$ cat src/rtl/shared_reg_arbiter.sv
// Round-robin write arbiter for one shared WIDTH-bit register (q/qn); grant is registered, commit + ack one cycle later.
// Define ARB_FIXED_PRIO_EN to select lowest-index-wins priority instead of round-robin.
module shared_reg_arbiter #(
    parameter int NUM_REQ = 4,
    parameter int WIDTH   = 8
) (
    input  logic                       clk,
    input  logic                       reset_n,
    input  logic [NUM_REQ-1:0]         req,
    input  logic [NUM_REQ*WIDTH-1:0]   wdata,
    output logic [NUM_REQ-1:0]         gnt,
    output logic                       ack,
    output logic [2:0]                 owner,
    output logic                       busy,
    output logic [WIDTH-1:0]           q,
    output logic [WIDTH-1:0]           qn
);

    localparam int IW = (NUM_REQ > 1) ? $clog2(NUM_REQ) : 1;
    localparam logic [IW-1:0] LAST = IW'(NUM_REQ - 1);

    typedef enum logic {S_IDLE, S_GRANT} state_e;

    state_e               state_q, state_d;
    logic [IW-1:0]        win_q, win_d;
    logic [NUM_REQ-1:0]   gnt_q, gnt_d;
    logic                 ack_q, ack_d;
    logic [2:0]           owner_q, owner_d;
    logic                 busy_q, busy_d;
    logic [WIDTH-1:0]     data_q, data_d;
`ifndef ARB_FIXED_PRIO_EN
    logic [IW-1:0]        ptr_q, ptr_d;
`endif
    logic [IW-1:0]        pick;
    logic                 pick_vld;
    logic [WIDTH-1:0]     wd [NUM_REQ];

    for (genvar i = 0; i < NUM_REQ; i++) begin : g_slice
        assign wd[i] = wdata[i*WIDTH +: WIDTH];
    end

    // Scan requesters starting at the search origin; the first one found wins.
    always_comb begin : arb
        int idx;
        idx      = 0;
        pick     = '0;
        pick_vld = 1'b0;
        for (int k = 0; k < NUM_REQ; k++) begin
`ifdef ARB_FIXED_PRIO_EN
            idx = k;
`else
            idx = int'(ptr_q) + k;
            if (idx >= NUM_REQ) idx = idx - NUM_REQ;
`endif
            if (!pick_vld && req[idx[IW-1:0]]) begin
                pick_vld = 1'b1;
                pick     = idx[IW-1:0];
            end
        end
    end

    always_comb begin
        state_d = state_q;
        win_d   = win_q;
        gnt_d   = gnt_q;
        ack_d   = 1'b0;
        owner_d = owner_q;
        busy_d  = busy_q;
        data_d  = data_q;
`ifndef ARB_FIXED_PRIO_EN
        ptr_d   = ptr_q;
`endif
        case (state_q)
            S_IDLE: begin
                if (pick_vld) begin
                    win_d   = pick;
                    gnt_d   = NUM_REQ'(1) << pick;
                    busy_d  = 1'b1;
                    state_d = S_GRANT;
                end
            end
            S_GRANT: begin
                gnt_d   = '0;
                busy_d  = 1'b0;
                state_d = S_IDLE;
                // A dropped request abandons the grant without touching q, owner or pointer.
                if (req[win_q]) begin
                    data_d  = wd[win_q];
                    ack_d   = 1'b1;
                    owner_d = 3'(win_q);
`ifndef ARB_FIXED_PRIO_EN
                    ptr_d   = (win_q == LAST) ? '0 : win_q + IW'(1);
`endif
                end
            end
            default: state_d = S_IDLE;
        endcase
    end

    always_ff @(posedge clk) begin
        if (!reset_n) begin
            state_q <= S_IDLE;
            win_q   <= '0;
            gnt_q   <= '0;
            ack_q   <= 1'b0;
            owner_q <= '0;
            busy_q  <= 1'b0;
            data_q  <= '0;
`ifndef ARB_FIXED_PRIO_EN
            ptr_q   <= '0;
`endif
        end else begin
            state_q <= state_d;
            win_q   <= win_d;
            gnt_q   <= gnt_d;
            ack_q   <= ack_d;
            owner_q <= owner_d;
            busy_q  <= busy_d;
            data_q  <= data_d;
`ifndef ARB_FIXED_PRIO_EN
            ptr_q   <= ptr_d;
`endif
        end
    end

    assign gnt   = gnt_q;
    assign ack   = ack_q;
    assign owner = owner_q;
    assign busy  = busy_q;
    assign q     = data_q;
    assign qn    = ~data_q;

endmodule
$ cat config.mk
export PLATFORM = asap7
export DESIGN_NAME = shared_reg_arbiter
export DESIGN_NICKNAME = d
export VERILOG_FILES = /design/src/rtl/shared_reg_arbiter.sv
export SDC_FILE = /design/constraint.sdc
export NUM_CORES = 1
export LEC_CHECK = 0
export ABC_AREA = 1
export BUFFER_PORTS_ARGS = -buffer_cell BUFx2_ASAP7_75t_R
export CORE_MARGIN = 2
export CORE_UTILIZATION = 45
export CORNER = BC
export CTS_CLUSTER_DIAMETER = 40
export DETAILED_ROUTE_END_ITERATION = 6
export PLACE_DENSITY = 0.73
export SLEW_MARGIN = 20
export SYNTH_ARGS = -nofsm -noshare
export SYNTH_HDL_FRONTEND = slang
export SYNTH_SLANG_ARGS = --single-unit
$ cat constraint.sdc
# times in ps, capacitances in fF
create_clock -name clk -period 260 [get_ports clk]
set_input_delay 52 -clock clk [delete_from_list [all_inputs] [get_ports clk]]
set_output_delay 52 -clock clk [all_outputs]
set_load 5 [all_outputs]
$ cat asap7_excerpts/config.mk
# From asap7/config.mk (excerpt)
# The design's config.mk overrides what is set with ?=.
export DONT_USE_CELLS          = *x1p*_ASAP7* *xp*_ASAP7*
export DONT_USE_CELLS          += SDF* ICG*
export MIN_ROUTING_LAYER       ?= M2
export MIN_CLK_ROUTING_LAYER   ?= M4
export MAX_ROUTING_LAYER       ?= M7
$ cat asap7_excerpts/tech.lef
# From asap7/lef/asap7_tech_1x_201209.lef (excerpt)
LAYER M2
  TYPE ROUTING ;
  DIRECTION HORIZONTAL ;
  WIDTH 0.018 ;
  PITCH 0.045 0.036 ;
END M2
LAYER M3
  TYPE ROUTING ;
  DIRECTION VERTICAL ;
  PITCH 0.036 ;
  WIDTH 0.018 ;
END M3
LAYER M4
  TYPE ROUTING ;
  DIRECTION HORIZONTAL ;
  PITCH 0.048 ;
  WIDTH 0.024 ;
END M4
LAYER M5
  TYPE ROUTING ;
  DIRECTION VERTICAL ;
  PITCH 0.048 ;
  WIDTH 0.024 ;
END M5
LAYER M6
  TYPE ROUTING ;
  DIRECTION HORIZONTAL ;
  PITCH 0.064 ;
  WIDTH 0.032 ;
END M6
LAYER M7
  TYPE ROUTING ;
  DIRECTION VERTICAL ;
  PITCH 0.064 ;
  WIDTH 0.032 ;
  TYPE ROUTING ;
  DIRECTION VERTICAL ;
END M7
# From asap7/lef/asap7sc7p5t_28_R_1x_220121a.lef (excerpt)
SITE asap7sc7p5t
  CLASS CORE ;
  SIZE 0.054 BY 0.270 ;
END asap7sc7p5t
$ cat asap7_excerpts/setRC.tcl
# From asap7/setRC.tcl (excerpt)
# Resistance in kohm and capacitance in fF, per um of wire. Final timing uses extracted values instead.
set_layer_rc -layer M2 -resistance 4.62311E-02 -capacitance 1.84542E-01
set_layer_rc -layer M3 -resistance 3.63251E-02 -capacitance 1.53955E-01
set_layer_rc -layer M4 -resistance 2.03083E-02 -capacitance 1.89434E-01
set_layer_rc -layer M5 -resistance 1.93005E-02 -capacitance 1.71593E-01
set_layer_rc -layer M6 -resistance 1.18619E-02 -capacitance 1.76146E-01
set_layer_rc -layer M7 -resistance 1.25311E-02 -capacitance 1.47030E-01
set_wire_rc -signal -resistance 3.23151E-02 -capacitance 1.73323E-01
set_wire_rc -clock -resistance 5.13971E-02 -capacitance 1.44549E-01
$ cat asap7_excerpts/cells.lib
/* Excerpt of the cell library that the flow read, with its values unchanged. It holds, for a
   selection of cell families, the type with the most instances after synthesis of run 1. It also
   covers part of the worst setup path after layout of run 1. Delay tables are given for some arcs
   of that path, cut to the rows and columns near its slews and loads. Where several tables fit an
   arc's edges, the slowest sets its delay; tables that set no delay on this path are left out.
   Units and nominal conditions, the same in each file, are given once. Everything else is left out.
   */
/* asap7/lib/NLDM/asap7sc7p5t_AO_RVT_FF_nldm_211120.lib.gz */
library (asap7sc7p5t_AO_RVT_FF_nldm_211120) {
  delay_model : table_lookup;
  capacitive_load_unit (1,ff);
  leakage_power_unit : "1pW";
  time_unit : "1ps";
  voltage_unit : "1V";
  input_threshold_pct_fall : 50;
  input_threshold_pct_rise : 50;
  nom_temperature : 0;
  nom_voltage : 0.77;
  output_threshold_pct_fall : 50;
  output_threshold_pct_rise : 50;
  slew_lower_threshold_pct_fall : 10;
  slew_lower_threshold_pct_rise : 10;
  slew_upper_threshold_pct_fall : 90;
  slew_upper_threshold_pct_rise : 90;
  operating_conditions (PVT_0P77V_0C) {
    process : 1;
    temperature : 0;
    voltage : 0.77;
  }
  cell (AO21x1_ASAP7_75t_R) {
    area : 0.08748;
    leakage_power () {
      value : 82.0151;
    }
    pin (Y) {
      direction : output;
      function : "(A1 * A2) + (B)";
    }
    pin (A1) {
      direction : input;
      capacitance : 0.620008;
    }
    pin (A2) {
      direction : input;
      capacitance : 0.634173;
    }
    pin (B) {
      direction : input;
      capacitance : 0.634463;
    }
  }
}
/* asap7/lib/NLDM/asap7sc7p5t_INVBUF_RVT_FF_nldm_220122.lib.gz */
library (asap7sc7p5t_INVBUF_RVT_FF_nldm_211120) {
  lu_table_template (delay_template_7x7_x1) {
    variable_1 : input_net_transition;
    variable_2 : total_output_net_capacitance;
  }
  cell (BUFx3_ASAP7_75t_R) {
    area : 0.08748;
    pin (Y) {
      direction : output;
      function : "A";
      timing () {
        related_pin : "A";
        timing_sense : positive_unate;
        timing_type : combinational;
        cell_rise (delay_template_7x7_x1) {
          index_1 ("40, 80");
          index_2 ("5.76, 11.52");
          values ( \
            "24.0605, 29.4169", \
            "28.8689, 34.2457" \
          );
        }
      }
    }
    pin (A) {
      direction : input;
      capacitance : 0.693513;
    }
  }
  cell (INVx1_ASAP7_75t_R) {
    area : 0.04374;
    leakage_power () {
      value : 32.6162;
    }
    pin (Y) {
      direction : output;
      function : "!A";
    }
    pin (A) {
      direction : input;
      capacitance : 0.683716;
    }
  }
  cell (INVx3_ASAP7_75t_R) {
    area : 0.0729;
    pin (Y) {
      direction : output;
      function : "!A";
      timing () {
        related_pin : "A";
        timing_sense : negative_unate;
        timing_type : combinational;
        cell_rise (delay_template_7x7_x1) {
          index_1 ("5, 10, 20, 40");
          index_2 ("1.44, 2.88");
          values ( \
            "4.33433, 5.65107", \
            "5.52383, 7.24391", \
            "7.22276, 9.47072", \
            "9.57215, 12.661" \
          );
        }
      }
    }
    pin (A) {
      direction : input;
      capacitance : 1.95945;
    }
  }
}
/* asap7/lib/NLDM/asap7sc7p5t_OA_RVT_FF_nldm_211120.lib.gz */
library (asap7sc7p5t_OA_RVT_FF_nldm_211120) {
  lu_table_template (delay_template_7x7_x1) {
    variable_1 : input_net_transition;
    variable_2 : total_output_net_capacitance;
  }
  cell (OAI21x1_ASAP7_75t_R) {
    area : 0.11664;
    pin (Y) {
      direction : output;
      function : "(!A1 * !A2) + (!B)";
      timing () {
        related_pin : "A2";
        timing_sense : negative_unate;
        timing_type : combinational;
        cell_rise (delay_template_7x7_x1) {
          index_1 ("20, 40");
          index_2 ("1.44, 2.88");
          values ( \
            "12.7978, 16.8088", \
            "15.9262, 20.5735" \
          );
        }
      }
    }
    pin (A1) {
      direction : input;
      capacitance : 1.23921;
    }
    pin (A2) {
      direction : input;
      capacitance : 1.07892;
    }
    pin (B) {
      direction : input;
      capacitance : 1.37889;
    }
  }
}
/* asap7/lib/NLDM/asap7sc7p5t_SIMPLE_RVT_FF_nldm_211120.lib.gz */
library (asap7sc7p5t_SIMPLE_RVT_FF_nldm_250407) {
  lu_table_template (delay_template_7x7) {
    variable_1 : input_net_transition;
    variable_2 : total_output_net_capacitance;
  }
  cell (NAND2x1_ASAP7_75t_R) {
    area : 0.08748;
    cell_leakage_power : 73.0228;
    leakage_power () {
      value : 73.0228;
    }
    pin (Y) {
      direction : output;
      function : "(!A) + (!B)";
      timing () {
        related_pin : "B";
        timing_sense : negative_unate;
        timing_type : combinational;
        cell_fall (delay_template_7x7) {
          index_1 ("5, 10, 20");
          index_2 ("0.72, 1.44, 2.88");
          values ( \
            "5.07962, 6.60964, 9.56679", \
            "6.2146, 8.04685, 11.0664", \
            "7.52647, 9.95867, 13.8238" \
          );
        }
      }
    }
    pin (A) {
      direction : input;
      capacitance : 1.07898;
    }
    pin (B) {
      direction : input;
      capacitance : 1.08055;
    }
  }
  cell (NOR2x1_ASAP7_75t_R) {
    area : 0.08748;
    pin (Y) {
      direction : output;
      function : "(!A * !B)";
      timing () {
        related_pin : "A";
        timing_sense : negative_unate;
        timing_type : combinational;
        cell_fall (delay_template_7x7) {
          index_1 ("40, 80");
          index_2 ("1.44, 2.88");
          values ( \
            "16.8677, 21.8466", \
            "21.9238, 28.4973" \
          );
        }
      }
    }
    pin (A) {
      direction : input;
      capacitance : 1.08944;
    }
    pin (B) {
      direction : input;
      capacitance : 1.10419;
    }
  }
  cell (XNOR2x1_ASAP7_75t_R) {
    area : 0.17496;
    pin (Y) {
      direction : output;
      function : "(A * B) + (!A * !B)";
      timing () {
        related_pin : "B";
        timing_sense : positive_unate;
        timing_type : combinational;
        when : "A";
        cell_rise (delay_template_7x7) {
          index_1 ("10, 20, 40");
          index_2 ("2.88, 5.76");
          values ( \
            "19.1478, 23.4367", \
            "20.9045, 25.2026", \
            "23.5344, 27.9265" \
          );
        }
      }
    }
    pin (A) {
      direction : input;
      capacitance : 1.68122;
    }
    pin (B) {
      direction : input;
      capacitance : 1.69924;
    }
  }
}
/* asap7/lib/NLDM/asap7sc7p5t_SEQ_RVT_FF_nldm_220123.lib */
library (asap7sc7p5t_SEQ_RVT_FF_nldm_220123) {
  lu_table_template (delay_template_7x7) {
    variable_1 : input_net_transition;
    variable_2 : total_output_net_capacitance;
  }
  cell (DFFHQNx1_ASAP7_75t_R) {
    area : 0.2916;
    leakage_power () {
      value : 150.698;
    }
    pin (QN) {
      direction : output;
      function : "IQN";
      timing () {
        related_pin : "CLK";
        timing_sense : non_unate;
        timing_type : rising_edge;
        cell_rise (delay_template_7x7) {
          index_1 ("20, 40");
          index_2 ("5.76, 11.52");
          values ( \
            "55.7888, 71.7458", \
            "59.4977, 75.4545" \
          );
        }
      }
    }
    pin (CLK) {
      direction : input;
      capacitance : 0.52201;
    }
    pin (D) {
      direction : input;
      capacitance : 0.62135;
    }
    ff (IQN,IQNN) {
      clocked_on : "CLK";
      next_state : "!D";
    }
  }
}
* The excerpt's cells in the synthesized netlist of run 1 *
cells by type
  cell                           count  area of all instances (um^2)
  INVx1                          28     1.225
  NAND2x1                        25     2.187
  DFFHQNx1                       21     6.124
  AO21x1                         13     1.137
  NOR2x1                         12     1.050
  OAI21x1                        10     1.166
  BUFx3                          2      0.175
  XNOR2x1                        1      0.175
  INVx3                          1      0.073
  types not in the excerpt (17)  90     10.410
  total                          203    23.722

* Cell delays on the worst setup path of the routed design of run 1 *
Extracted parasitics: loads include the wires, and delays are computed at the effective capacitance, not at the whole load.

start of the path
  kind = reg2reg
  launch clock arrival = 34.3 ps

arcs
  cell      arc        transitions   input wire delay (ps)  input transition (ps)  load capacitance (fF)  cell delay (ps)
  DFFHQNx1  CLK to QN  rise to rise  0.0                    25.9                   9.92                   68.0
  BUFx3     A to Y     rise to rise  0.7                    68.4                   11.42                  32.3
  XNOR2x1   B to Y     rise to rise  0.9                    27.9                   4.29                   24.0
  NOR2x1    A to Y     rise to fall  0.4                    40.5                   2.36                   20.0
  OAI21x1   A2 to Y    fall to rise  0.1                    23.0                   2.25                   15.5
  NOR2x1    B to Y     rise to fall  0.1                    20.7                   2.22                   13.7
  NOR2x2    A to Y     fall to rise  0.2                    17.8                   3.49                   12.3
  NAND2x2   B to Y     rise to fall  0.3                    17.8                   3.09                   9.9
  INVx3     A to Y     fall to rise  0.1                    13.0                   2.25                   7.0
  NAND2x1   B to Y     rise to fall  0.1                    8.3                    1.18                   6.9
  AOI21x1   A2 to Y    fall to rise  0.1                    10.4                   0.68                   8.7

end of the path
  data arrival time = 255.7 ps
  required time = 286.5 ps
  slack = 30.7 ps

==> impl_metrics.tcl, run 1 <==
set metrics [dict create \
    grt_pass1_vias 1747 \
    critPathLaunchType "register" \
    avgSynthCellArea_um2 0.1169 \
    port_buffers 61 \
    fin_util_pct 58.36 \
    yosysTopAreaCell "DFFHQNx1" \
    dr_wl_m4_um 45 \
    cp_top_family "flip-flops" \
    root_buffer "BUFx2" \
    via_per_inst 5.729 \
    ys.flop_type "DFFHQNx1" \
    grt_max_degree 15 \
    insertedDiodeCount 0 \
    holdPathStages 2 \
    yosys_warnings 1 \
    async_flop_share_pct 0 \
    cts_tree "built" \
    hold_start "reset_n" \
    period_share_pct 88.18 \
    final_nets 301 \
    cts_resized 0 \
    worst_pin_slew_ps 75.19 \
    rr_endpoint "gnt[0]" \
    seq_area_frac_synth_pct 25.81 \
    finalWirelength_um 500 \
    dp_hpwl_um 446.7 \
    critPathMaxFanout 7 \
    max_stage_delay_ps 68 \
    path_buf_inv 2 \
    r2r_start "ptr_q[0]" \
    htreeDepth 1 \
    hold_end "win_q[1]" \
    ioPinCount 63 \
    ys_types 26 \
    placementRows 26 \
    postRouteAntennaNets 0 \
    r2r_cells 10 \
    dp_slack_ps 32.13 \
    die_w_um 11.26 \
    worst_slack_ps 30.74 \
    globalplace.congestion 0.5263 \
    end_kind "register" \
    drt_first_pass_iters 2 \
    die_height_um 11.26 \
    synth_fp_nets 241 \
    yosysMostFrequentCell "INVx1" \
    wl_m3_um 211 \
    drv_cap 0 \
    dieArea_um2 126.8 \
    slowest_stage "DFFHQNx1" \
    final-hold-violation-count 0 \
    final.setup.tns_ps 0 \
    crit_chain "BUFx3, XNOR2x1, NOR2x1, OAI21x1, NOR2x1, NOR2x2, NAND2x2, INVx3, NAND2x1, AOI21x1" \
    drive_gt1_share_pct 49.24 \
    clockBufferDepth 2 \
    drc_errors 0 \
    worstPathRequired_ps 286 \
    syn_to_final_growth_pct 24.03 \
    r2r_slack_ps 31 \
    status "complete, no violations" \
    slew_violations 0 \
    timing.fmax_mhz 4362 \
    relSlewSlack_pct 76.50 \
    drtIter0Drc 49 \
    fill_cells 286 \
    yosys-top-cells-area "DFFHQNx1, NAND2x1, NOR2x2" \
    start_util_pct 47.05 \
    hold_path_class "input pin to register" \
    grt-ovfl-total 0 \
    clkSinkCount 21 \
    ir_worst_vdd_uv 4273 \
    grt_pass1_wl_um 816 \
    cts_buffers 3 \
    syn_area_um2 23.72 \
    clock_latency_ps 35 \
    track_usage_pct 4.925 \
    wl_per_cell_um 1.592 \
    ys_seq_elements 21 \
    power.leakage_nw 18.06 \
    clock_skew_ps 2.950 \
    period_needed_ps 229.3 \
    arrival_ps 256 \
    cts_hold_buf 0 \
    yosysTopAreaCellShare_pct 25.81 \
    power.density_nw_per_um2 22040 \
    setup_viol 0 \
    postCtsSetupRepairBufs 0 \
    yosys-top-cells-count "INVx1, NAND2x1, DFFHQNx1" \
    synthCells 203 \
    rsz0062_at_grt "false" \
    critical_path_class "register to register" \
    fp.coreArea_um2 50.42 \
    num_vias 1799 \
    drt-m2-wl_um 181 \
    path_common_cell "NOR2x1" \
    clk_pin_slew_ps 28 \
]
==> report_power, final <==
part,internal (mW),total (mW),switching [mW]
registers,0.161,0.188,0.0269
logic,0.165,0.380,0.215
clock network,0.0417,0.0806,0.0388
total,0.368,0.649,0.281
==> worst max path at each step <==
| stage | startpoint | to | cells past startpoint |
|---|---|---|---|
| after floorplan | ptr_q[0] | gnt[0] | 11 |
| after global placement | ptr_q[0] | gnt[0] | 10 |
| after detailed placement | ptr_q[0] | gnt[0] | 10 |
| after CTS | ptr_q[0] | gnt[0] | 10 |
| after global routing | ptr_q[0] | gnt[1] | 10 |
| final | ptr_q[0] | gnt[0] | 10 |
==> stage by stage <==
| stage | hold slack [ps] | total power, mW | area (um^2) | std cells |
|---|---|---|---|---|
| 6_report | 38.62 | 0.6486 | 29.42 | 314 |
| 2_1_floorplan | 39.12 | 0.5227 | 23.72 | 203 |
| 4_1_cts | 37.59 | 0.6540 | 29.42 | 314 |
| 5_1_grt | 38.26 | 0.6740 | 29.42 | 314 |
| 3_5_place_dp | 41.61 | 0.5764 | 28.97 | 310 |
| 3_3_place_gp | 41.24 | 0.5755 | 28.97 | 310 |
==> metal layers <==
layer	share of wire [%]	global-route usage (%)	up-vias
M7	0	0	-
M6	0	0	0
M5	12	3.397	0
M4	9.0	1.604	45
M3	42	8.964	104
M2	36	10.24	886
M1	-	-	764
==> layout make-up <==
type                    count  area [um^2]  area share [%]
flip-flops and latches     21        6.124           20.81
multi-input cells         138        14.87           50.55
clock buffers               4       0.4520           1.536
well taps                  52        1.516           5.154
inverters                  32        1.473           5.005
repair buffers             66        4.943           16.80
tie cells                   1      0.04374          0.1487
==> layout by cell type (no fill, tap or decap) <==
cell type / Yosys / layout
BUFx3: 2 / 4
BUFx12: 0 / 1
AO21x1: 13 / 13
AND2x2: 11 / 11
NOR2x2: 12 / 12
AOI22x1: 1 / 1
OA21x2: 10 / 10
XOR2x1: 1 / 1
OAI21x1: 10 / 10
AOI211x1: 3 / 3
NOR2x1: 12 / 12
INVx1: 28 / 28
DFFHQNx1: 21 / 21
NOR3x1: 1 / 1
INVx2: 3 / 3
OR2x2: 8 / 8
BUFx2: 7 / 64
OA211x2: 9 / 9
TIELOx1: 1 / 1
BUFx6f: 0 / 1
INVx3: 1 / 1
AO21x2: 1 / 1
NAND2x1: 25 / 25
XNOR2x1: 1 / 1
AOI21x1: 8 / 8
AO22x1: 8 / 8
NAND2x2: 4 / 4
==> flip-flops by register name, summed over array words and instances (netlist names) <==
register  count
owner         2
q             8
ptr_q         2
win_q         2
busy          1
state_q       1
gnt           4
ack           1
==> cells by family after synthesis <==
group	count (synthesis)	share of synthesized area, %
AO/OA/AOI/OAI	63	30.06
XOR/XNOR	2	1.475
buffers and inverters	43	11.31
flip-flops	21	25.81
other	1	0.1844
AND/OR/NAND/NOR	73	31.16
Power figures use the tool's default switching activity.
==> run 2: changes to the inputs <==
--- a/config.mk
+++ b/config.mk
@@ -12,6 +12,7 @@
 export CORNER = BC
 export CTS_CLUSTER_DIAMETER = 40
 export DETAILED_ROUTE_END_ITERATION = 6
+export MAX_ROUTING_LAYER = M5
 export PLACE_DENSITY = 0.73
 export SLEW_MARGIN = 20
 export SYNTH_ARGS = -nofsm -noshare
==> impl_metrics.tcl, run 2 (synthesis results as in run 1) <==
set metrics [dict create \
    status "complete, no violations" \
    insertedDiodeCount 0 \
    clk_pin_slew_ps 26 \
    track_usage_pct 6.578 \
    worst_pin_slew_ps 75.07 \
    critical_path_class "register to register" \
    cts_resized 0 \
    drv_cap 0 \
    power.leakage_nw 17.87 \
    ir_worst_vdd_uv 4116 \
    dieArea_um2 126.8 \
    grt.m2_usage_pct 10.69 \
    rsz0062_at_grt "false" \
    r2r_slack_ps 30 \
    grt_max_degree 19 \
    final-seq-area_um2 6.124 \
    slew_violations 0 \
    grt_pass1_wl_um 823 \
    worstPathRequired_ps 286 \
    clkSinkCount 21 \
    wl_per_cell_um 1.618 \
    globalplace.congestion 0.5393 \
    final-hold-violation-count 0 \
    grt_pass1_vias 1780 \
    final_common_cell "BUFx2" \
    use_m4_pct 1.379 \
    period_share_pct 88.45 \
    root_buffer "BUFx2" \
    postRouteAntennaNets 0 \
    final_cells 314 \
    critPathLaunchType "register" \
    drt_first_pass_iters 4 \
    hold_path_class "input pin to register" \
    top_usage_layer "M2" \
    critPathMaxFanout 7 \
    power.density_nw_per_um2 21400 \
    cts_tree "built" \
    clock_skew_ps 2.862 \
    placed_cells 310 \
    finalWirelength_um 508 \
    largest_reg_flops 8 \
    die_height_um 11.26 \
    period_needed_ps 230.0 \
    fill_cells 277 \
    syn_to_final_growth_pct 23.35 \
    fp.coreArea_um2 50.42 \
    start_util_pct 47.05 \
    num_vias 1783 \
    port_buffers 61 \
    postCtsSetupRepairBufs 0 \
    timing.fmax_mhz 4349 \
    final.setup.tns_ps 0 \
    fin_util_pct 58.04 \
    arrival_ps 256 \
    dp_hpwl_um 448.8 \
    drtIter0Drc 51 \
    final_cell_mix "BUFx2, INVx1, NAND2x1" \
    clock_latency_ps 35 \
    setup_viol 0 \
    die_w_um 11.26 \
    end_kind "register" \
    fin_hold_ws_ps 39.62 \
    multiInputGateArea_um2 14.87 \
    grt-ovfl-total 0 \
    drc_errors 0 \
    grt.m3_usage_pct 8.867 \
    placementRows 26 \
    via_per_inst 5.678 \
    relSlewSlack_pct 76.54 \
    cts_hold_buf 0 \
    cts_buffers 3 \
    clockBufferDepth 2 \
    final_nets 301 \
    drive_gt1_share_pct 49.24 \
    ioPinCount 63 \
    htreeDepth 1 \
]
## run 2: cell types whose count changed in the layout (fill, tap and decap cells not counted)
cell,before,now
BUFx12,1,0
BUFx2,64,65
## run 2: metal layers
metal / up-vias / wire (um) / share of wire (%)
M1: 762 / - / -
M2: 876 / 181 / 36
M3: 98 / 209 / 41
M4: 47 / 41 / 8.1
M5: 0 / 76 / 15
M6: 0 / 0 / 0
M7: - / 0 / 0
## run 2: final timing paths
| kind | startpoint | endpoint | cells after the start |
|---|---|---|---|
| worst min register to register | owner[1] | owner[1] | 1 |
| worst max-delay path | ptr_q[0] | gnt[0] | 10 |
| worst min-delay path | reset_n | win_q[1] | 2 |
| worst max register to register | ptr_q[0] | gnt[0] | 10 |
## run 2: stage by stage
step / setup WS, ps / total power, mW / instance area, um^2
finish: 30.04 / 0.6263 / 29.26
global route: 21.34 / 0.6522 / 29.26
CTS: 30.29 / 0.6318 / 29.26
detailed placement: 31.00 / 0.5772 / 28.97
global placement: 35.25 / 0.5749 / 28.97
floorplan: 61.55 / 0.5227 / 23.72
## run 2: worst max-delay path, cell delays in order, from the launching register on
cell	delay [ps]
DFFHQNx1	69
BUFx3	33
XNOR2x1	24
NOR2x1	20
OAI21x1	15
NOR2x1	14
NOR2x2	12
NAND2x2	10
INVx3	7
NAND2x1	7
AOI21x1	9
## run 2: layout make-up
type / instances / share of cell area, %
inverters: 32 / 5.032
flip-flops and latches: 21 / 20.93
tie cells: 1 / 0.1495
repair buffers: 66 / 16.89
clock buffers: 4 / 0.9965
multi-input cells: 138 / 50.82
well taps: 52 / 5.182
## run 2: power breakdown
group / internal, mW / total (mW) / leakage (nW) / switching [mW]
sequential: 0.161 / 0.186 / 3.41 / 0.0252
combinational: 0.165 / 0.382 / 14.3 / 0.217
clock: 0.0207 / 0.0583 / 0.174 / 0.0376
==> run 3: changes to the inputs <==
--- a/config.mk
+++ b/config.mk
@@ -14,6 +14,7 @@
 export DETAILED_ROUTE_END_ITERATION = 6
 export MAX_ROUTING_LAYER = M5
 export PLACE_DENSITY = 0.73
+export SETUP_SLACK_MARGIN = 40.0
 export SLEW_MARGIN = 20
 export SYNTH_ARGS = -nofsm -noshare
 export SYNTH_HDL_FRONTEND = slang
==> impl_metrics.tcl, run 3 (synthesis results as in run 1) <==
set metrics [dict create \
    status "complete, no violations" \
    syn_to_final_growth_pct 24.89 \
    p_sw_uw 281.0 \
    grt_max_degree 19 \
    switching_share_pct 44.40 \
    period_needed_ps 210.0 \
    slew_violations 0 \
    htreeDepth 1 \
    final_common_cell "BUFx2" \
    ir_worst_vdd_uv 4123 \
    power.leakage_nw 18.47 \
    r2r_slack_ps 50 \
    placementRows 26 \
    hold_start "reset_n" \
    crit_chain "BUFx3, XNOR2x1, NOR2x1, OAI21x1, NAND2x1, OAI21x1, NOR2x2, NAND2x1, AOI21x1" \
    clk_pin_slew_ps 27 \
    power.internal_uw 351.8 \
    arrival_ps 236 \
    grt_pass1_wl_um 829 \
    critical_path_class "register to register" \
    port_buffers 61 \
    worst_pin_slew_ps 57.48 \
    clock_latency_ps 35 \
    max_stage_delay_ps 55 \
    end_kind "register" \
    r2r_start "ptr_q[0]" \
    clock_skew_ps 3.000 \
    timing.fmax_mhz 4761 \
    dp_hpwl_um 448.8 \
    worstPathRequired_ps 286 \
    setup_viol 0 \
    combPwrFrac_pct 61.5 \
    root_buffer "BUFx2" \
    p_seq_share_pct 29.3 \
    r2r_cells 9 \
    final_cell_mix "BUFx2, INVx1, NAND2x1" \
    track_usage_pct 6.629 \
    period_share_pct 80.79 \
    drt_first_pass_iters 4 \
    start_util_pct 47.05 \
    die_height_um 11.26 \
    final-hold-violation-count 0 \
    final_nets 304 \
    grt_pass1_vias 1804 \
    globalplace.congestion 0.5393 \
    drive_gt1_share_pct 50.94 \
    fp.coreArea_um2 50.42 \
    drv_cap 0 \
    relSlewSlack_pct 82.04 \
    insertedDiodeCount 0 \
    rsz0062_at_grt "false" \
    rr_endpoint "gnt[3]" \
    final.setup.tns_ps 0 \
    cts_tree "built" \
    finalWirelength_um 512 \
    clockBufferDepth 2 \
    holdPathStages 2 \
    cts_buffers 3 \
    fill_cells 274 \
    drtIter0Drc 45 \
    dieArea_um2 126.8 \
    die_w_um 11.26 \
    clkPwrFrac_pct 9.2 \
    postRouteAntennaNets 0 \
    slowest_stage "DFFHQNx2" \
    drc_errors 0 \
    power.density_nw_per_um2 21360 \
    placed_cells 310 \
    final_cells 317 \
    grt-ovfl-total 0 \
    num_vias 1790 \
    largest_reg_flops 8 \
    critPathMaxFanout 7 \
    critPathLaunchType "register" \
    hold_path_class "input pin to register" \
    cts_hold_buf 0 \
    ioPinCount 63 \
    hold_end "owner[0]" \
    via_per_inst 5.647 \
    wl_per_cell_um 1.615 \
    clkSinkCount 21 \
]
[run 3: changes by cell type in the layout (fill, tap and decap cells not counted)]
cell | previous run | this run
BUFx3 | 4 | 6
DFFHQNx1 | 21 | 19
DFFHQNx2 | 0 | 2
AO21x1 | 13 | 12
AO21x2 | 1 | 2
BUFx6f | 1 | 2
[run 3: worst max-delay path, delay by kind of cell, from the launching register on]
kind,cells,cell delay (ps)
xor+xnor,1,26
flops,1,55
simple gates,4,53
buf+inv,1,28
compound gates,3,38
[run 3: worst max path at each step]
| stage | from | end | slack, ps | cells past startpoint |
|---|---|---|---|---|
| 3_3_place_gp | ptr_q[0] | gnt[0] | 35 | 10 |
| 2_1_floorplan | ptr_q[0] | gnt[0] | 62 | 11 |
| 6_report | ptr_q[0] | gnt[3] | 50 | 9 |
| 5_1_grt | ptr_q[0] | gnt[3] | 43 | 10 |
| 3_5_place_dp | ptr_q[0] | gnt[0] | 31 | 10 |
| 4_1_cts | win_q[1] | q[2] | 43 | 7 |
[run 3: layer usage]
metal | share of wire [%] | wire (um) | vias to the layer above | track usage (%)
M1 | - | - | 768 | -
M2 | 35 | 181 | 879 | 10.78
M3 | 42 | 213 | 96 | 8.964
M4 | 7.8 | 40 | 47 | 1.379
M5 | 15 | 76 | 0 | 4.024
M6 | 0 | 0 | 0 | -
M7 | 0 | 0 | - | -
[run 3: power groups by stage]
| stage | Clock [mW] | Combinational, mW | Sequential, mW |
|---|---|---|---|
| 2_1_floorplan | 0 | 0.327 | 0.195 |
| 4_1_cts | 0.0589 | 0.394 | 0.185 |
| 5_1_grt | 0.0625 | 0.409 | 0.187 |
| 3_3_place_gp | 0 | 0.383 | 0.192 |
| 6_report | 0.0584 | 0.389 | 0.185 |
| 3_5_place_dp | 0 | 0.385 | 0.192 |
[run 3: layout make-up]
cell class / instances / area (um^2) / area share (%)
Clock buffer: 4 / 0.2916 / 0.9843
Inverter: 32 / 1.473 / 4.970
Multi-Input combinational cell: 138 / 14.89 / 50.25
Sequential cell: 21 / 6.153 / 20.77
Tap cell: 52 / 1.516 / 5.118
Tie cell: 1 / 0.04374 / 0.1476
Timing Repair Buffer: 69 / 5.263 / 17.77
[run 3: stage by stage]
stage / power (mW) / hold WS [ps] / util, % / area [um^2] / setup slack (ps)
floorplan: 0.5227 / 39.12 / - / 23.72 / 61.55
global placement: 0.5749 / 40.58 / 57.46 / 28.97 / 35.25
detailed placement: 0.5772 / 40.93 / 57.46 / 28.97 / 31.00
CTS: 0.6378 / 38.95 / 58.70 / 29.60 / 43.02
global route: 0.6586 / 39.47 / 58.76 / 29.63 / 42.83
finish: 0.6329 / 40.28 / 58.76 / 29.63 / 49.96
[run 3: repair_timing]
action,CTS,global route
setup buffers,3,0
endpoints found under the setup margin,5,8
gates resized for setup,1,2
